This run uses the ASAP7 PDK with modified .lib files. The gates' delay, capacitance and power values were changed, so the results differ from those of the original ASAP7. The other PDK files (.lef, .gds, wire RC) are unchanged.

==> src/rtl/serial_add_unit.sv <==
// Bit-serial WIDTH-bit add/subtract unit for the multicycle MIPS ALU path.
// One operand bit pair per cycle runs through the 1-bit adder cell, and the
// unit uses a start/busy/done handshake.

module adder (
  input  logic inA,
  input  logic inB,
  input  logic cin,
  output logic y
);
  assign y = inA ^ inB ^ cin;
endmodule

module serial_add_unit #(
  parameter int WIDTH = 32,
  parameter int CNT_W = $clog2(WIDTH + 1)
) (
  input  logic             clk,
  input  logic             rst,
  input  logic             start,
  input  logic             sub,
  input  logic [WIDTH-1:0] a,
  input  logic [WIDTH-1:0] b,
  output logic             busy,
  output logic             done,
  output logic [WIDTH-1:0] result,
  output logic             cout,
  output logic             overflow,
  output logic             zero
);

  localparam logic [1:0] S_IDLE = 2'd0;
  localparam logic [1:0] S_RUN  = 2'd1;
  localparam logic [1:0] S_DONE = 2'd2;

  localparam logic [CNT_W-1:0] LAST_BIT = CNT_W'(WIDTH - 1);
  localparam logic [CNT_W-1:0] MSB_PREV = CNT_W'(WIDTH - 2);

  logic [1:0]       r_state;
  logic [WIDTH-1:0] r_opA;
  logic [WIDTH-1:0] r_opB;
  logic             r_carry;
  logic             r_carryMsb;
  logic [CNT_W-1:0] r_count;
  logic [WIDTH-1:0] r_result;
  logic             r_cout;
  logic             r_overflow;
  logic             r_zero;

  logic             w_sum;
  logic             w_carryNext;
  logic [WIDTH-1:0] w_resultNext;
  logic             w_accept;

  adder u_adder (
    .inA (r_opA[0]),
    .inB (r_opB[0]),
    .cin (r_carry),
    .y   (w_sum)
  );

  // The cell exposes only the sum, so the carry is regenerated here.
  assign w_carryNext  = (r_opA[0] & r_opB[0]) | (r_opA[0] & r_carry) | (r_opB[0] & r_carry);
  assign w_resultNext = {w_sum, r_result[WIDTH-1:1]};
  assign w_accept     = start && ((r_state == S_IDLE) || (r_state == S_DONE));

  always_ff @(posedge clk) begin
    if (!rst) begin
      r_state    <= S_IDLE;
      r_opA      <= '0;
      r_opB      <= '0;
      r_carry    <= 1'b0;
      r_carryMsb <= 1'b0;
      r_count    <= '0;
      r_result   <= '0;
      r_cout     <= 1'b0;
      r_overflow <= 1'b0;
      r_zero     <= 1'b0;
    end else begin
      case (r_state)
        S_RUN: begin
          r_opA    <= {1'b0, r_opA[WIDTH-1:1]};
          r_opB    <= {1'b0, r_opB[WIDTH-1:1]};
          r_carry  <= w_carryNext;
          r_result <= w_resultNext;
          r_count  <= r_count + 1'b1;
          if (r_count == MSB_PREV) begin
            r_carryMsb <= w_carryNext;
          end
          if (r_count == LAST_BIT) begin
            r_state    <= S_DONE;
            r_cout     <= w_carryNext;
            r_overflow <= r_carryMsb ^ w_carryNext;
            r_zero     <= (w_resultNext == '0);
          end
        end
        default: begin
          // Subtraction is a + ~b + 1, with the +1 supplied as the initial carry.
          if (w_accept) begin
            r_opA   <= a;
            r_opB   <= sub ? ~b : b;
            r_carry <= sub;
            r_count <= '0;
            r_state <= S_RUN;
          end else begin
            r_state <= S_IDLE;
          end
        end
      endcase
    end
  end

  assign busy     = (r_state == S_RUN);
  assign done     = (r_state == S_DONE);
  assign result   = r_result;
  assign cout     = r_cout;
  assign overflow = r_overflow;
  assign zero     = r_zero;

endmodule

==> config.mk <==
export PLATFORM = asap7
export DESIGN_NAME = serial_add_unit
export DESIGN_NICKNAME = d
export VERILOG_FILES = /design/src/rtl/serial_add_unit.sv
export SDC_FILE = /design/constraint.sdc
export NUM_CORES = 1
export LEC_CHECK = 0
export BUFFER_PORTS_ARGS = -buffer_cell BUFx2_ASAP7_75t_R
export CORE_MARGIN = 1.2
export CORE_UTILIZATION = 35
export CORNER = TC
export CTS_CLUSTER_DIAMETER = 10
export DETAILED_ROUTE_END_ITERATION = 10
export HOLD_SLACK_MARGIN = 8.0
export PLACE_DENSITY_LB_ADDON = 0.12
export SLEW_MARGIN = 0
export SYNTH_ARGS = -nofsm -noshare
export SYNTH_HDL_FRONTEND = slang
export SYNTH_HIERARCHICAL = 1
export SYNTH_MINIMUM_KEEP_SIZE = 0
export SYNTH_SLANG_ARGS = --single-unit
export TC_NLDM_LIB_FILES = /design/modified/asap7sc7p5t_AO_RVT_TT_nldm_211120.lib /design/modified/asap7sc7p5t_INVBUF_RVT_TT_nldm_220122.lib /design/modified/asap7sc7p5t_OA_RVT_TT_nldm_211120.lib /design/modified/asap7sc7p5t_SIMPLE_RVT_TT_nldm_211120.lib /design/modified/asap7sc7p5t_SEQ_RVT_TT_nldm_220123.lib
export TNS_END_PERCENT = 1
==> constraint.sdc <==
# times in ps, capacitances in fF
create_clock -name clk -period 740 [get_ports clk]
set_input_delay 74 -clock clk [delete_from_list [all_inputs] [get_ports clk]]
set_output_delay 74 -clock clk [all_outputs]
set_load 3 [all_outputs]
==> asap7_excerpts/config.mk <==
# From asap7/config.mk (excerpt)
# A value set with ?= is a default, which the design's own settings replace.
export DONT_USE_CELLS          = *x1p*_ASAP7* *xp*_ASAP7*
export DONT_USE_CELLS          += SDF* ICG*
export PLACE_DENSITY ?= 0.60
export MIN_ROUTING_LAYER       ?= M2
export MIN_CLK_ROUTING_LAYER   ?= M4
export MAX_ROUTING_LAYER       ?= M7
==> asap7_excerpts/tech.lef <==
# From asap7/lef/asap7_tech_1x_201209.lef (excerpt)
LAYER M1
  TYPE ROUTING ;
  DIRECTION VERTICAL ;
  PITCH 0.036 ;
  WIDTH 0.018 ;
END M1
LAYER M2
  TYPE ROUTING ;
  DIRECTION HORIZONTAL ;
  WIDTH 0.018 ;
  PITCH 0.045 0.036 ;
END M2
LAYER M3
  TYPE ROUTING ;
  DIRECTION VERTICAL ;
  PITCH 0.036 ;
  WIDTH 0.018 ;
END M3
LAYER M4
  TYPE ROUTING ;
  DIRECTION HORIZONTAL ;
  PITCH 0.048 ;
  WIDTH 0.024 ;
END M4
LAYER M5
  TYPE ROUTING ;
  DIRECTION VERTICAL ;
  PITCH 0.048 ;
  WIDTH 0.024 ;
END M5
LAYER M6
  TYPE ROUTING ;
  DIRECTION HORIZONTAL ;
  PITCH 0.064 ;
  WIDTH 0.032 ;
END M6
LAYER M7
  TYPE ROUTING ;
  DIRECTION VERTICAL ;
  PITCH 0.064 ;
  WIDTH 0.032 ;
  TYPE ROUTING ;
  DIRECTION VERTICAL ;
END M7
# From asap7/lef/asap7sc7p5t_28_R_1x_220121a.lef (excerpt)
SITE asap7sc7p5t
  CLASS CORE ;
  SIZE 0.054 BY 0.270 ;
END asap7sc7p5t
==> asap7_excerpts/setRC.tcl <==
# From asap7/setRC.tcl (excerpt)
# kohm/um and fF/um, for estimates until the routed wires are extracted.
set_layer_rc -layer M2 -resistance 4.62311E-02 -capacitance 1.84542E-01
set_layer_rc -layer M3 -resistance 3.63251E-02 -capacitance 1.53955E-01
set_layer_rc -layer M4 -resistance 2.03083E-02 -capacitance 1.89434E-01
set_layer_rc -layer M5 -resistance 1.93005E-02 -capacitance 1.71593E-01
set_layer_rc -layer M6 -resistance 1.18619E-02 -capacitance 1.76146E-01
set_layer_rc -layer M7 -resistance 1.25311E-02 -capacitance 1.47030E-01
set_wire_rc -signal -resistance 3.23151E-02 -capacitance 1.73323E-01
set_wire_rc -clock -resistance 5.13971E-02 -capacitance 1.44549E-01
==> asap7_excerpts/modified/cells.lib <==
/* modified .lib (not the original values) */
/* Excerpt of the modified library that the flow read. Cells: for some kinds of gate, the type with
   the most instances after synthesis (run 1). It also covers part of the worst setup path after
   layout (run 1). Delay tables are given for some arcs of that path, cut to the rows and columns
   near its slews and loads. Further tables are examples, with their first few index points only.
   All files have the units and conditions of the first. Everything else is left out. */
/* /design/modified/asap7sc7p5t_AO_RVT_TT_nldm_211120.lib (modified) */
library (asap7sc7p5t_AO_RVT_TT_nldm_211120) {
  delay_model : table_lookup;
  capacitive_load_unit (1,ff);
  leakage_power_unit : "1pW";
  time_unit : "1ps";
  voltage_unit : "1V";
  nom_voltage : 0.7;
  lu_table_template (delay_template_7x7_x1) {
    variable_1 : input_net_transition;
    variable_2 : total_output_net_capacitance;
  }
  cell (AO21x1_ASAP7_75t_R) {
    area : 0.08748;
    leakage_power () {
      value : 241.453;
    }
    pin (Y) {
      direction : output;
      function : "(A1 * A2) + (B)";
      timing () {
        related_pin : "A1";
        timing_sense : positive_unate;
        timing_type : combinational;
        cell_rise (delay_template_7x7_x1) {
          index_1 ("5, 10");
          index_2 ("0.72, 1.44");
          values ( \
            "21.7088, 25.9696", \
            "23.1512, 27.41" \
          );
        }
      }
    }
    pin (A1) {
      direction : input;
      capacitance : 0.544905;
    }
    pin (A2) {
      direction : input;
      capacitance : 0.55862;
    }
    pin (B) {
      direction : input;
      capacitance : 0.559322;
    }
  }
}
/* /design/modified/asap7sc7p5t_INVBUF_RVT_TT_nldm_220122.lib (modified) */
library (asap7sc7p5t_INVBUF_RVT_TT_nldm_211120) {
  lu_table_template (delay_template_7x7_x1) {
    variable_1 : input_net_transition;
    variable_2 : total_output_net_capacitance;
  }
  power_lut_template (power_template_7x7_x1) {
    variable_1 : input_transition_time;
    variable_2 : total_output_net_capacitance;
  }
  cell (BUFx2_ASAP7_75t_R) {
    area : 0.0729;
    leakage_power () {
      value : 192.361;
    }
    pin (Y) {
      direction : output;
      function : "A";
      timing () {
        related_pin : "A";
        timing_sense : positive_unate;
        timing_type : combinational;
        cell_fall (delay_template_7x7_x1) {
          index_1 ("40, 80, 160");
          index_2 ("1.44, 2.88, 5.76");
          values ( \
            "54.7911, 60.4931, 70.0573", \
            "70.8626, 77.0059, 87.0624", \
            "93.1115, 99.9207, 110.706" \
          );
        }
      }
      internal_power () {
        related_pin : "A";
        rise_power (power_template_7x7_x1) {
          index_1 ("5, 10, 20");
          index_2 ("1.44, 2.88, 5.76");
          values ( \
            "0.111228, 0.116547, 0.12135", \
            "0.108895, 0.113772, 0.119212", \
            "0.104039, 0.107153, 0.110645" \
          );
        }
      }
    }
    pin (A) {
      direction : input;
      capacitance : 0.454137;
    }
  }
  cell (INVx1_ASAP7_75t_R) {
    area : 0.04374;
    leakage_power () {
      value : 90.0395;
    }
    pin (Y) {
      direction : output;
      function : "!A";
    }
    pin (A) {
      direction : input;
      capacitance : 0.415352;
    }
  }
  cell (INVx3_ASAP7_75t_R) {
    area : 0.0729;
    pin (Y) {
      direction : output;
      function : "!A";
      timing () {
        related_pin : "A";
        timing_sense : negative_unate;
        timing_type : combinational;
        cell_fall (delay_template_7x7_x1) {
          index_1 ("40, 80, 160, 320");
          index_2 ("1.44, 2.88, 5.76");
          values ( \
            "13.409, 17.8622, 24.5878", \
            "17.3153, 23.5235, 32.879", \
            "22.2054, 30.6613, 43.5823", \
            "27.5955, 39.1396, 56.9625" \
          );
        }
      }
    }
    pin (A) {
      direction : input;
      capacitance : 1.1838;
    }
  }
}
/* /design/modified/asap7sc7p5t_OA_RVT_TT_nldm_211120.lib (modified) */
library (asap7sc7p5t_OA_RVT_TT_nldm_211120) {
  lu_table_template (delay_template_7x7_x1) {
    variable_1 : input_net_transition;
    variable_2 : total_output_net_capacitance;
  }
  power_lut_template (power_template_7x7_x1) {
    variable_1 : input_transition_time;
    variable_2 : total_output_net_capacitance;
  }
  cell (OA21x2_ASAP7_75t_R) {
    area : 0.10206;
    leakage_power () {
      value : 325.414;
    }
    pin (Y) {
      direction : output;
      function : "(A1 * B) + (A2 * B)";
      timing () {
        related_pin : "A1";
        timing_sense : positive_unate;
        timing_type : combinational;
        cell_rise (delay_template_7x7_x1) {
          index_1 ("5, 10");
          index_2 ("1.44, 2.88");
          values ( \
            "21.4556, 25.207", \
            "23.0026, 26.7514" \
          );
        }
      }
      internal_power () {
        related_pin : "B";
        when : "(!A1 * A2)";
        rise_power (power_template_7x7_x1) {
          index_1 ("5, 10");
          index_2 ("1.44, 2.88");
          values ( \
            "0.164767, 0.172729", \
            "0.161254, 0.168976" \
          );
        }
      }
    }
    pin (A1) {
      direction : input;
      capacitance : 0.393826;
    }
    pin (A2) {
      direction : input;
      capacitance : 0.415273;
    }
    pin (B) {
      direction : input;
      capacitance : 0.406584;
    }
  }
}
/* /design/modified/asap7sc7p5t_SIMPLE_RVT_TT_nldm_211120.lib (modified) */
library (asap7sc7p5t_SIMPLE_RVT_TT_nldm_211120) {
  lu_table_template (delay_template_7x7_x1) {
    variable_1 : input_net_transition;
    variable_2 : total_output_net_capacitance;
  }
  cell (AND2x2_ASAP7_75t_R) {
    area : 0.08748;
    leakage_power () {
      value : 208.203;
    }
    pin (Y) {
      direction : output;
      function : "(A * B)";
      timing () {
        related_pin : "A";
        timing_sense : positive_unate;
        timing_type : combinational;
        cell_rise (delay_template_7x7_x1) {
          index_1 ("5, 10, 20");
          index_2 ("1.44, 2.88");
          values ( \
            "22.5648, 26.7258", \
            "23.9714, 28.1198", \
            "26.6522, 30.7934" \
          );
        }
      }
    }
    pin (A) {
      direction : input;
      capacitance : 0.391494;
    }
    pin (B) {
      direction : input;
      capacitance : 0.426321;
    }
  }
  cell (MAJx2_ASAP7_75t_R) {
    area : 0.13122;
    leakage_power () {
      value : 273.331;
    }
    pin (Y) {
      direction : output;
      function : "(A * B) + (A * C) + (B * C)";
      timing () {
        related_pin : "A";
        timing_sense : positive_unate;
        timing_type : combinational;
        cell_rise (delay_template_7x7_x1) {
          index_1 ("5, 10");
          index_2 ("1.44, 2.88");
          values ( \
            "29.4388, 34.6626", \
            "31.4427, 36.6561" \
          );
        }
      }
    }
    pin (A) {
      direction : input;
      capacitance : 0.418333;
    }
    pin (B) {
      direction : input;
      capacitance : 0.789397;
    }
    pin (C) {
      direction : input;
      capacitance : 0.671307;
    }
  }
  cell (NAND2x2_ASAP7_75t_R) {
    area : 0.1458;
    leakage_power () {
      value : 286.479;
    }
    pin (Y) {
      direction : output;
      function : "(!A) + (!B)";
      timing () {
        related_pin : "B";
        timing_sense : negative_unate;
        timing_type : combinational;
        cell_rise (delay_template_7x7_x1) {
          index_1 ("40, 80, 160");
          index_2 ("2.88, 5.76, 11.52");
          values ( \
            "41.6694, 55.3511, 77.3017", \
            "56.852, 75.2735, 103.045", \
            "78.2817, 103.458, 142.461" \
          );
        }
      }
    }
    pin (A) {
      direction : input;
      capacitance : 1.57608;
    }
    pin (B) {
      direction : input;
      capacitance : 1.67241;
    }
  }
  cell (NOR2x1_ASAP7_75t_R) {
    area : 0.08748;
    leakage_power () {
      value : 158.381;
    }
    pin (Y) {
      direction : output;
      function : "(!A * !B)";
      timing () {
        related_pin : "A";
        timing_sense : negative_unate;
        timing_type : combinational;
        cell_rise (delay_template_7x7_x1) {
          index_1 ("5, 10, 20");
          index_2 ("0.72, 1.44");
          values ( \
            "17.5677, 22.8784", \
            "20.4138, 25.7664", \
            "24.9326, 30.8887" \
          );
        }
      }
    }
    pin (A) {
      direction : input;
      capacitance : 0.921251;
    }
    pin (B) {
      direction : input;
      capacitance : 0.935806;
    }
  }
  cell (OR4x1_ASAP7_75t_R) {
    area : 0.10206;
    leakage_power () {
      value : 110.145;
    }
    pin (Y) {
      direction : output;
      function : "(A) + (B) + (C) + (D)";
      timing () {
        related_pin : "A";
        timing_sense : positive_unate;
        timing_type : combinational;
        cell_rise (delay_template_7x7_x1) {
          index_1 ("5, 10, 20");
          index_2 ("0.72, 1.44");
          values ( \
            "17.2755, 21.1996", \
            "19.445, 23.3505", \
            "23.1761, 27.0839" \
          );
        }
      }
    }
    pin (A) {
      direction : input;
      capacitance : 0.506749;
    }
    pin (B) {
      direction : input;
      capacitance : 0.469077;
    }
    pin (C) {
      direction : input;
      capacitance : 0.46561;
    }
    pin (D) {
      direction : input;
      capacitance : 0.482147;
    }
  }
  cell (XNOR2x2_ASAP7_75t_R) {
    area : 0.16038;
    leakage_power () {
      value : 345.344;
    }
    pin (Y) {
      direction : output;
      function : "(A * B) + (!A * !B)";
      timing () {
        related_pin : "A";
        timing_sense : positive_unate;
        timing_type : combinational;
        when : "B";
        cell_rise (delay_template_7x7_x1) {
          index_1 ("5, 10, 20");
          index_2 ("1.44, 2.88, 5.76");
          values ( \
            "34.6334, 40.4782, 50.5157", \
            "36.4594, 42.3035, 52.343", \
            "40.015, 45.8397, 55.8419" \
          );
        }
      }
    }
    pin (A) {
      direction : input;
      capacitance : 0.865663;
    }
    pin (B) {
      direction : input;
      capacitance : 0.83691;
    }
  }
}
/* /design/modified/asap7sc7p5t_SEQ_RVT_TT_nldm_220123.lib (modified) */
library (asap7sc7p5t_SEQ_RVT_TT_nldm_220123) {
  lu_table_template (delay_template_7x7) {
    variable_1 : input_net_transition;
    variable_2 : total_output_net_capacitance;
  }
  power_lut_template (passive_power_template_7x1) {
    variable_1 : input_transition_time;
  }
  cell (DFFHQNx1_ASAP7_75t_R) {
    area : 0.2916;
    leakage_power () {
      value : 236.629;
    }
    pin (QN) {
      direction : output;
      function : "IQN";
      timing () {
        related_pin : "CLK";
        timing_sense : non_unate;
        timing_type : rising_edge;
        cell_rise (delay_template_7x7) {
          index_1 ("40, 80");
          index_2 ("5.76, 11.52, 23.04");
          values ( \
            "146.78, 188.401, 268.72", \
            "159.87, 201.481, 281.806" \
          );
        }
      }
    }
    pin (CLK) {
      direction : input;
      capacitance : 0.398778;
      internal_power () {
        when : "(!D * !QN)";
        fall_power (passive_power_template_7x1) {
          index_1 ("5, 10, 20");
          values ( \
            "0.614006, 0.610333, 0.604021" \
          );
        }
      }
    }
    pin (D) {
      direction : input;
      capacitance : 0.46941;
    }
    ff (IQN,IQNN) {
      clocked_on : "CLK";
      next_state : "!D";
    }
  }
}
# results with the modified .lib
# [Word level (Yosys, flattened, before mapping)]
# Index checks and enable logic that the tools add are counted.
[totals] wordCells=48 reg_bits=109
[classes] eq_ne=5 n_reduce_logical=8 n_addsub=1 n_mux=12 bitwise_logic=10
[op_table] operator="$mux 31" count=4
[op_table] operator="$logic_not 32->1" count=1
[op_table] operator="$mux 32" count=1
[op_table] operator="$not 32->32" count=1
[op_table] operator="$eq 6x5->1 const B" count=2
[op_table] operator="$mux 6" count=2
[op_table] operator="$add 6x1->6 const B" count=1
[op_table] operator="$mux 2" count=2
[op_table] operator="$reduce_and 2->1" count=2
[op_table] operator="$and 1x1->1" count=3
[op_table] operator="$mux 1" count=3
[op_table] operator="$xor 1x1->1" count=3
[op_table] operator="$eq 2x1->1 const B" count=1
[op_table] operator="$eq 2x2->1 const B" count=1
[op_table] operator="$logic_not 2->1" count=1
[op_table] operator="$ne 2x1->1 const B" count=1
[op_table] operator="$or 1x1->1" count=2
[op_table] operator="$reduce_bool 2->1" count=1
[op_table] operator="$reduce_or 2->1" count=1
[op_table] operator="$logic_and 1x1->1" count=1
[op_table] operator="$logic_or 1x1->1" count=1
[op_table] operator="$not 1->1" count=1

# [Depth between registers and ports, before layout]
# Gate-level depths: netlist (run 1).
[depth] word_depth=5 mapped_depth=8

# [Modules after synthesis]
# The synthesis (run 1) kept the hierarchy.
[by_module_without_submodules] mod="serial_add_unit" area_per_inst_um2=87.699 cells_each=686 n_inst=1
[by_module_without_submodules] mod="adder" area_per_inst_um2=0.350 cells_each=2 n_inst=1

# [Worst setup path after synthesis (run 1)]
# Ideal clock, no wire load.
[synth_timing] path_type="reg2reg" from="register r_state[0]" to="register r_opB[10]" path_buffers=4 setup_time_ps=33.5 arrival_ps=354.3 stages_incl_launch_ff=9 slack_ps=352.2 cell_sequence="DFFHQNx1 BUFx6f AND2x4 AO21x2 BUFx12f BUFx12f NOR2x1 OA21x2 BUFx6f"
[synth_between] elab_chain_cells=4 word_cells_on_any_way=7
[synth_lines] element="from (decl)" line="39" source="logic [1:0] r_state;"
[synth_lines] element="from (signal assigned)" line="69" source="r_state <= S_IDLE;"
[synth_lines] element="from (signal assigned)" line="91" source="r_state <= S_DONE;"
[synth_lines] element="from (signal assigned)" line="104" source="r_state <= S_RUN;"
[synth_lines] element="$eq 2x2->1 / $logic_not 2->1 (equally long branches)" line="65" source="assign w_accept = start && ((r_state == S_IDLE) || (r_state == S_DONE));"
[synth_lines] element="$logic_or 1x1->1" line="65"
[synth_lines] element="$logic_and 1x1->1" line="65"
[synth_lines] element="$reduce_bool 2->1 (no line)"
[synth_lines] element="to (signal assigned)" line="83" source="r_opB <= {1'b0, r_opB[WIDTH-1:1]};"
[synth_lines] element="to (signal assigned)" line="101" source="r_opB <= sub ? ~b : b;"
[synth_lines] element="to (decl)" line="41" source="logic [WIDTH-1:0] r_opB;"
# Several ways; a longest one is shown, not always the timed one.
# A chain may end at the register's enable or synchronous reset.

# [Worst setup path after layout (run 1)]
[layout_timing] from="register r_state[0]" to="output busy"
[layout_between] elab_chain_cells=1
[layout_lines] element="$eq 2x1->1" line="113" source="assign busy = (r_state == S_RUN);"
[layout_lines] element="to (decl)" line="24" source="output logic busy,"
# No other way between the ends.

# [The excerpt's cells in the synthesized netlist (run 1)]
[synth_cell_usage] cell_type="BUFx2" count=112 total_area_um2=8.165
[synth_cell_usage] cell_type="DFFHQNx1" count=109 total_area_um2=31.784
[synth_cell_usage] cell_type="INVx1" count=76 total_area_um2=3.324
[synth_cell_usage] cell_type="OA21x2" count=69 total_area_um2=7.042
[synth_cell_usage] cell_type="AND2x2" count=37 total_area_um2=3.237
[synth_cell_usage] cell_type="AO21x1" count=34 total_area_um2=2.974
[synth_cell_usage] cell_type="XNOR2x2" count=33 total_area_um2=5.293
[synth_cell_usage] cell_type="NOR2x1" count=32 total_area_um2=2.799
[synth_cell_usage] cell_type="OR4x1" count=3 total_area_um2=0.306
[synth_cell_usage] cell_type="NAND2x2" count=2 total_area_um2=0.292
[synth_cell_usage] cell_type="MAJx2" count=1 total_area_um2=0.131
[synth_cell_usage] cell_type="INVx3" count=1 total_area_um2=0.073
[synth_cell_usage] cell_type="other types (21)" count=179 total_area_um2=22.628
[synth_cell_usage] cell_type="total" count=688 total_area_um2=88.049

# [Slew, load and delay along the final worst setup path (run 1)]
# With extracted wires. A load is pins plus wire; the timer also models wire resistance, so a delay can differ from the table's value at that load.
[layout_path_start] path_type="reg2out" launch_clk_at_ps=124.3
[layout_path_arcs] cell_type="DFFHQNx1" arc="CLK->QN" edges="rise->rise" wire_delay_in_ps=0.0 in_slew_ps=48.8 load_cap_fF=7.67 arc_delay_ps=163.2
[layout_path_arcs] cell_type="INVx3" arc="A->Y" edges="rise->fall" wire_delay_in_ps=0.4 in_slew_ps=139.2 load_cap_fF=3.54 arc_delay_ps=31.4
[layout_path_arcs] cell_type="NAND2x2" arc="B->Y" edges="fall->rise" wire_delay_in_ps=0.3 in_slew_ps=40.3 load_cap_fF=9.91 arc_delay_ps=70.4
[layout_path_arcs] cell_type="INVx2" arc="A->Y" edges="rise->fall" wire_delay_in_ps=1.8 in_slew_ps=113.8 load_cap_fF=5.47 arc_delay_ps=43.8
[layout_path_arcs] cell_type="BUFx2" arc="A->Y" edges="fall->fall" wire_delay_in_ps=0.4 in_slew_ps=53.8 load_cap_fF=3.56 arc_delay_ps=68.1
[layout_path_end] arrival_ps=505.0 required_time_ps=666.0 slack_ps=161.0

# results with the modified .lib
==> results of run 1 <==
-- per-stage QoR --
step	instances	utilization [%]	area, sq um	hold WS [ps]	setup WS, ps
2_1_floorplan	688	-	88.0	109	352
3_3_place_gp	760	34.6	85.4	107	271
3_5_place_dp	760	34.6	85.4	107	267
4_1_cts	839	37.2	91.8	10.4	154
5_1_grt	843	37.3	92.0	8.52	129
6_report	843	37.3	92.0	16.6	161
-- registers in the layout (all words and copies together), names as in the netlist --
signal	count
r_count	6
r_opA	32
r_carry	1
r_state	2
r_opB	32
result	32
r_carryMsb	1
cout	1
zero	1
overflow	1
-- synth_stat cells, drive strengths merged --
| cell | n | area share, % |
|---|---|---|
| OR2 | 2 | 0.20 |
| OAI21 | 1 | 0.13 |
| OA21 | 69 | 8.0 |
| NOR2 | 32 | 3.2 |
| AOI211 | 1 | 0.20 |
| AO21 | 35 | 3.5 |
| AND2 | 38 | 3.8 |
| OR4 | 3 | 0.35 |
| MAJ | 1 | 0.15 |
| OAI22 | 31 | 5.1 |
| AO32 | 33 | 4.4 |
| XOR2 | 1 | 0.18 |
| AOI21 | 1 | 0.13 |
| BUF | 155 | 16 |
| XNOR2 | 35 | 6.4 |
| NOR3 | 1 | 0.18 |
| OR3 | 3 | 0.30 |
| NAND2 | 4 | 0.53 |
| INV | 79 | 4.0 |
| AND3 | 5 | 0.50 |
| OA211 | 38 | 5.0 |
| DFFHQN | 109 | 36 |
| AND4 | 7 | 0.81 |
| AND5 | 4 | 0.53 |
-- final cells by class --
| cell class | instances | area share, % |
|---|---|---|
| Clock buffer | 11 | 1.57 |
| Clock inverter | 3 | 0.238 |
| Inverter | 79 | 3.82 |
| Multi-Input combinational cell | 345 | 41.8 |
| Sequential cell | 109 | 34.6 |
| Tap cell | 116 | 3.67 |
| Timing Repair Buffer | 180 | 14.4 |
-- metal layers --
metal	up-vias	share of wire [%]	track usage, %
M1	2287	-	-
M4	64	5.8	1.75
M2	3045	45	14.2
M5	0	3.7	2.00
M3	255	45	10.9
M6	0	0	0
M7	-	0	0
-- tightest hold or removal path, stage by stage --
cell	delay (ps)
BUFx2	26
BUFx2	33
AO32x1	25
OA21x2	23
-- kinds of logic (layout without fill, tap and decap cells) --
family | Yosys count | in the layout | share of synthesized area [%]
buffers and inverters | 234 | 273 | 20.3
AO/OA/AOI/OAI | 209 | 209 | 26.5
flip-flops | 109 | 109 | 36.1
AND/OR/NAND/NOR | 99 | 99 | 10.4
XOR/XNOR | 36 | 36 | 6.59
adder cells (fa/ha/maj) | 1 | 1 | 0.149
-- cell usage in the layout, fill, tap and decap left out, types with 2 or more instances in the layout --
cell / n
OR2x2: 2
BUFx3: 8
NAND2x2: 2
DFFHQNx1: 108
BUFx2: 172
NOR2x1: 32
AO21x1: 34
AND5x1: 4
INVx3: 2
NAND2x1: 2
AND4x1: 7
AND3x1: 5
BUFx4: 9
INVx2: 3
AO32x1: 33
INVx1: 76
OA21x2: 69
XNOR2x1: 2
XNOR2x2: 33
OA211x2: 38
OR3x1: 3
AND2x2: 37
OAI22x1: 31
OR4x1: 3
BUFx12f: 2
-- power by group through the flow --
stage / Combinational [mW] / Clock, mW / Sequential, mW
after CTS: 0.0782 / 0.0766 / 0.210
after global routing: 0.0828 / 0.0813 / 0.211
after global placement: 0.0735 / 0 / 0.219
final: 0.0774 / 0.0750 / 0.210
after detailed placement: 0.0740 / 0 / 0.218
after floorplan: 0.0745 / 0 / 0.217
-- worst paths after layout --
kind / startpoint / slack [ps] / cells past startpoint / endpoint
worst max-delay path: r_state[0] / 161 / 4 / busy
worst min-delay path: a[19] / 17 / 4 / r_opA[19]
worst max register to register: r_state[0] / 257 / 4 / result[29]
worst min register to register: r_opB[24] / 101 / 2 / r_opB[23]
==> flow_metrics.tcl, run 1 <==
set metrics [dict create \
    status "complete, no violations" \
    drv_cap 0 \
    dieHeight_microns 18.3 \
    worst_path_largest_cell_delay_ps 163 \
    via_count 5651 \
    overflow 0 \
    start_kind "register" \
    io_pins 105 \
    rsz0062_at_grt "false" \
    post_cts_resized 0 \
    holdBufCountCts 65 \
    syn_avg_cell_area_sq_um 0.128 \
    via_per_inst 6.70 \
    wl_m2_microns 747 \
    start_util_pct 35.7 \
    drc 0 \
    nFillCells 1226 \
    cp-end-kind "output port" \
    areaGrowthSynthToFinish_pct 4.54 \
    p_per_area_nw_per_um2 3940 \
    ir_drop_v 0.000944 \
    clk_path_buf_depth 2 \
    tns_ps 0 \
    multi_input_area_sq_um 38.4 \
    setup_viol 0 \
    die_w_microns 18.3 \
    wl_microns 1640 \
    crit_path_max_fanout 18 \
    cts_made_buffers 9 \
    slew_headroom_pct 16.7 \
    cp_slowest_cell "DFFHQNx1" \
    ys_seq_elements 109 \
    fmax_mhz 1730 \
    path_delay_family "flip-flops" \
    worstSetupPathType "reg -> out" \
    fin_skew_ps 7.73 \
    switching_share_pct 26.7 \
    grt_pass1_wl_microns 2630 \
    cp.required_ps 666 \
    arrival_ps 505 \
    dr.pass1.iters 4 \
    num_antenna_cells 0 \
    comb_power_share_pct 21.4 \
    crit_buf_inv 3 \
    period_minus_slack_ps 579 \
    syn_area_sq_um 88.0 \
    drive_above_1_share_pct 52.7 \
    period_share_pct 78.2 \
    p_leak_nw 116 \
    wl_per_cell_microns 1.95 \
    drv_slew 0 \
    crit_chain "INVx3 -> NAND2x2 -> INVx2 -> BUFx2" \
    path_clk_slew_ps 50 \
    sequentialPowerShare_pct 57.9 \
    rows 58 \
    regArea_sq_um 31.8 \
    grt_use_total_pct 5.89 \
    total_power_mw 0.362 \
    wl_m3_microns 737 \
    cts_setup_buffers 0 \
    synth_seq_area_share_pct 36.1 \
    cts_tree "done" \
    synth_nets 756 \
    nets 792 \
    ant_nets 0 \
    ys_warn_count 33 \
    core-area_sq_um 247 \
    power.internal_mw 0.265 \
    switchingPower_mw 0.0968 \
    io_buffers 104 \
    drtIter0Drc 129 \
    worstSkewPairLatency_ps 126 \
    grt_max_degree 80 \
    min_path_type "in -> reg" \
    finalHoldViolCount 0 \
    cts_sinks 109 \
    gp_congestion 0.504 \
    m4RoutedLength_microns 96 \
    root_buffer "BUFx4" \
    p_clk_share_pct 20.7 \
    die-area_sq_um 333 \
    cts_htree_levels 3 \
    dp_hpwl_microns 1080 \
    worstMarginPinSlew_ps 266 \
    syn_inst 688 \
    netlist-cell-type-count 33 \
    grt_pass1_vias 5498 \
]
(Power assumes the default switching activity.)
==> run 2, diff against run 1 <==
Clock period 740 ps to 480 ps, I/O delays scaled along.
# results with the modified .lib
==> flow_metrics.tcl, run 2 (synthesis results as in run 1) <==
set metrics [dict create \
    status "complete, no violations" \
    cp.required_ps 590 \
    overflow 0 \
    nets 868 \
    dp_cells 764 \
    die-area_sq_um 333 \
    tns_ps 0 \
    cp-end-kind "register" \
    gp_congestion 0.497 \
    drv_slew 0 \
    dr.pass1.iters 4 \
    grt_pass1_wl_microns 2690 \
    grt_use_total_pct 6.06 \
    dp_hpwl_microns 1100 \
    p_per_area_nw_per_um2 5660 \
    grt_max_degree 61 \
    rsz0062_at_grt "false" \
    cts_made_buffers 9 \
    cts_sinks 109 \
    start_util_pct 35.7 \
    cts_tree "done" \
    ant_nets 0 \
    wl_microns 1670 \
    io_pins 105 \
    drtIter0Drc 108 \
    cp_common_cell "BUFx3" \
    path_clk_slew_ps 52 \
    cts_htree_levels 3 \
    setup_viol 0 \
    min_path_type "in -> reg" \
    path_delay_family "buffers and inverters" \
    start_kind "register" \
    period_minus_slack_ps 465 \
    ir_drop_v 0.00155 \
    drc 0 \
    crit_buf_inv 4 \
    crit_chain "BUFx6f -> BUFx3 -> BUFx3 -> AO32x1 -> OA21x2 -> BUFx2" \
    whs_ps 21.1 \
    final_common_cell "BUFx2" \
    worstSetupPathType "reg -> reg" \
    drive_above_1_share_pct 57.1 \
    worstMarginPinSlew_ps 223 \
    wl_per_cell_microns 1.81 \
    layout_common_cells "238 x BUFx2, 107 x DFFHQNx1, 78 x INVx1" \
    finalHoldViolCount 0 \
    period_share_pct 96.8 \
    areaGrowthSynthToFinish_pct 11.0 \
    slew_headroom_pct 30.3 \
    io_buffers 104 \
    core-area_sq_um 247 \
    drv_cap 0 \
    via_count 5915 \
    worst_path_largest_cell_delay_ps 137 \
    p_leak_nw 125 \
    rows 58 \
    reg2reg_slack_ps 15 \
    worstSkewPairLatency_ps 128 \
    instances_no_fill 921 \
    num_antenna_cells 0 \
    via_per_inst 6.42 \
    fin_skew_ps 9.21 \
    die_w_microns 18.3 \
    cp_slowest_cell "DFFHQNx3" \
    grt_pass1_vias 5744 \
    fin_util_pct 39.6 \
    clk_path_buf_depth 2 \
    dieHeight_microns 18.3 \
    arrival_ps 574 \
    root_buffer "BUFx4" \
    fmax_mhz 2150 \
    crit_path_max_fanout 39 \
]
-- run 2: cell types whose count changed in the layout (fill, tap and decap cells not counted), sizes merged --
cell / before / now
INV: 82 / 86
BUF: 191 / 265
-- run 2: through the flow --
step                      worst slack [ps]  power [mW]  cell area, sq um
after global placement                38.8       0.450              85.9
after global routing                 0.767       0.574              97.7
after floorplan                       92.2       0.450              88.0
after detailed placement              33.4       0.451              85.9
final                                 15.4       0.553              97.7
after CTS                             3.89       0.557              97.5
-- run 2: final timing paths --
kind | startpoint | depth (start not counted) | endpoint
hold reg to reg | r_opB[9] | 2 | r_opB[8]
hold / removal | start | 4 | r_state[0]
setup / recovery | r_state[1] | 6 | r_opA[21]
setup reg to reg | r_state[1] | 6 | r_opA[21]
-- run 2: worst reg2reg max path: stages (launching register included) --
cell and delay [ps]:
DFFHQNx3 137, BUFx6f 49, BUFx3 41, BUFx3 98, AO32x1 68, OA21x2 24
BUFx2 32
-- run 2: layout make-up --
type                    count  area [sq um]
fillers                  1272           149
multi-input cells         345          38.4
flip-flops and latches    109          31.8
repair buffers            256          19.2
inverters                  79          3.51
well taps                 116          3.38
clock buffers               9         0.919
clock inverters             7         0.481
-- run 2: power breakdown --
part | internal (mW) | switching [mW] | leakage [nW]
Clock | 0.0248 | 0.0781 | 2.37
Combinational | 0.0630 | 0.0635 | 96.9
Sequential | 0.314 | 0.00901 | 25.3
Total | 0.402 | 0.151 | 125
-- run 2: repair_timing --
item | 4_1_cts | 5_1_grt
endpoints found under the hold margin | 67 | 1
endpoints found under the setup margin | 1 | 7
gates cloned | 0 | 0
resized for setup | 1 | 4
hold buffers | 135 | 1
pin swaps | 0 | 1
setup buffers | 4 | 1
-- run 2: per-layer routing --
layer / routed length, microns / up-vias / GRT usage (%)
M7: 0 / - / 0
M6: 0 / 0 / 0
M5: 71 / 0 / 2.51
M4: 99 / 63 / 1.54
M3: 756 / 259 / 11.2
M2: 743 / 3151 / 14.4
M1: - / 2442 / -
==> run 3, diff against run 2 <==
Settings changed: SYNTH_HIERARCHICAL 1 to not set, SYNTH_MINIMUM_KEEP_SIZE 0 to not set.
Clock period 480 ps to 540 ps, I/O delays scaled along.
# results with the modified .lib
==> flow_metrics.tcl, run 3 <==
set metrics [dict create \
    grt_pass1_vias 5715 \
    synth_comb_area_leader "compound AO/OA/AOI/OAI gates" \
    ys_warn_count 1 \
    synth_top_cell_by_area "DFFHQNx1" \
    via_count 5881 \
    setup_slack_ps 17.9 \
    netlist-cell-type-count 29 \
    io_pins 105 \
    ant_nets 0 \
    crit_buf_inv 3 \
    syn_area_sq_um 87.5 \
    clk_path_buf_depth 2 \
    worstSetupPathType "reg -> out" \
    dp_hpwl_microns 1120 \
    synth.most_common_cell "DFFHQNx1" \
    drtIter0Drc 158 \
    rows 57 \
    dpl-instance-area_sq_um 86.1 \
    r2r-start "r_state[0]" \
    worstMarginPinSlew_ps 245 \
    tns_ps 0 \
    drv_slew 0 \
    rr_worst_depth 6 \
    drv_cap 0 \
    power.internal_mw 0.380 \
    sequentialPowerShare_pct 55.5 \
    arrival_ps 468 \
    cts_sinks 109 \
    wl_m2_microns 704 \
    wl_microns 1670 \
    path_delay_family "flip-flops" \
    critPathLaunch "r_state[1]" \
    start_kind "register" \
    period_minus_slack_ps 522 \
    switchingPower_mw 0.142 \
    synth_top_area_share_pct 36.3 \
    synth_compound_gate_area_share_pct 26.4 \
    min_path_type "in -> reg" \
    drive_above_1_share_pct 52.0 \
    crit_chain "BUFx12f -> INVx1 -> AND2x2 -> BUFx2" \
    switching_share_pct 27.1 \
    comb_power_share_pct 21.4 \
    fmax_mhz 1920 \
    whs_path_depth 4 \
    period_share_pct 96.7 \
    wl_per_cell_microns 1.84 \
    syn_inst 686 \
    grt_pass1_wl_microns 2670 \
    p_per_area_nw_per_um2 5330 \
    rsz0062_at_grt "true" \
    num_antenna_cells 0 \
    cts_htree_levels 3 \
    whs_endpoint "r_opB[31]" \
    status "complete, no violations" \
    m4RoutedLength_microns 122 \
    rr_endpoint "r_opB[13]" \
    via_per_inst 6.48 \
    ys.flop_type "DFFHQNx1" \
    cp.required_ps 486 \
    synth_area_leaders "DFFHQNx1 36%, BUFx2 8.6%, OA21x2 7.9%, NOR2x1 6.7%, XNOR2x2 5.9%" \
    slew_headroom_pct 23.5 \
    design_area_sq_um 98.0 \
    layout_common_cells "231 x BUFx2, 108 x DFFHQNx1, 77 x INVx1" \
    nets 858 \
    wl_m3_microns 801 \
    gp_congestion 0.505 \
    die-area_sq_um 332 \
    cts_made_buffers 9 \
    crit_path_max_fanout 38 \
    die_w_microns 18.2 \
    synth_xor_area_share_pct 6.23 \
    grt_max_degree 74 \
    p_clk_share_pct 23.1 \
    finalHoldViolCount 0 \
    ys_seq_elements 109 \
    worst_path_largest_cell_delay_ps 152 \
    final_common_cell "BUFx2" \
    netlist_top_cells_count "109 x DFFHQNx1, 103 x BUFx2, 78 x INVx1" \
    total_power_mw 0.522 \
    start_util_pct 36.2 \
    p_leak_nw 123 \
    hold_path.startpoint "b[31]" \
    ir_drop_v 0.00194 \
    areaGrowthSynthToFinish_pct 12.1 \
    overflow 0 \
    synth_nets 755 \
    path_clk_slew_ps 53 \
    ys_async_sr_fraction_pct 0 \
    root_buffer "BUFx4" \
    grt_use_total_pct 6.12 \
    synth-simple-area-share_pct 10.5 \
    drc 0 \
    cp_slowest_cell "DFFHQNx3" \
    reg2reg_slack_ps 80 \
    dr.pass1.iters 4 \
    dieHeight_microns 18.2 \
    worstSkewPairLatency_ps 129 \
    fin_skew_ps 9.08 \
    synthAdderAreaFrac_pct 0.233 \
    io_buffers 104 \
    core-area_sq_um 242 \
    synth_seq_area_share_pct 36.3 \
    cp-end-kind "output port" \
    cts_tree "done" \
    syn_avg_cell_area_sq_um 0.128 \
    setup_viol 0 \
    preCtsSetupSlack_ps 87.2 \
]
[run 3: cell count changes in the layout (fill, tap and decap cells not counted), sizes merged, moves of 2 or more]
cell   change
BUF        -4
AND2      -35
NOR2      +35
INV        -5
AO21       -2
XNOR2      -3
[run 3: repair_timing]
| item | in CTS | in global routing |
|---|---|---|
| hold buffers | 124 | 4 |
| hold endpoints to repair | 67 | 4 |
| setup endpoints to repair | 0 | 2 |
| resized for setup | 0 | 2 |
| setup buffers | 0 | 0 |
[run 3: routing by layer]
layer  vias up  track usage [%]  share of wire (%)
M7           -                0                  0
M6           0                0                  0
M5           0             1.18                2.3
M4          50             2.46                7.3
M3         233             12.2                 48
M2        3184             14.0                 42
M1        2414                -                  -
[run 3: cells by family (layout without fill, tap and decap cells)]
kind of cell | after synthesis | in the layout
AOI/OAI and AO/OA | 207 | 207
xor gates and xnor gates | 34 | 34
adders and majority gates | 1 | 1
buffers and inverters | 235 | 343
DFF | 109 | 109
and+or+nand+nor | 100 | 100
[run 3: area by class of cell]
type,instances,area [sq um]
fillers,1259,144
multi-input cells,342,37.9
flip-flops and latches,109,31.8
repair buffers,248,19.0
inverters,79,3.48
well taps,114,3.32
clock buffers,13,1.97
clock inverters,3,0.525
[run 3: tightest hold or removal path, cell delays in order]
cell	delay (ps)
BUFx2	24
BUFx2	33
XOR2x2	42
OA211x2	31
[run 3: worst max path at each step]
stage                endpoint  slack (ps)  depth (start not counted)
global route             busy          -1                          4
finish                   done          18                          4
detailed placement  r_opA[25]          87                          6
floorplan           r_opB[10]         118                          9
CTS                      done           4                          4
global placement    r_opA[20]          96                          6
[run 3: through the flow]
step | util [%] | hold WS, ps | instances
after floorplan | - | 110 | 686
after global placement | 35.6 | 107 | 764
after detailed placement | 35.6 | 107 | 764
after CTS | 40.4 | 8.38 | 904
after global routing | 40.5 | 9.72 | 908
final | 40.5 | 19.0 | 908
[run 3: power by group through the flow]
| stage | registers (mW) | clock network, mW | logic (mW) |
|---|---|---|---|
| 2_1_floorplan | 0.300 | 0 | 0.101 |
| 3_3_place_gp | 0.301 | 0 | 0.102 |
| 3_5_place_dp | 0.301 | 0 | 0.102 |
| 4_1_cts | 0.290 | 0.125 | 0.113 |
| 5_1_grt | 0.291 | 0.131 | 0.119 |
| 6_report | 0.290 | 0.121 | 0.112 |
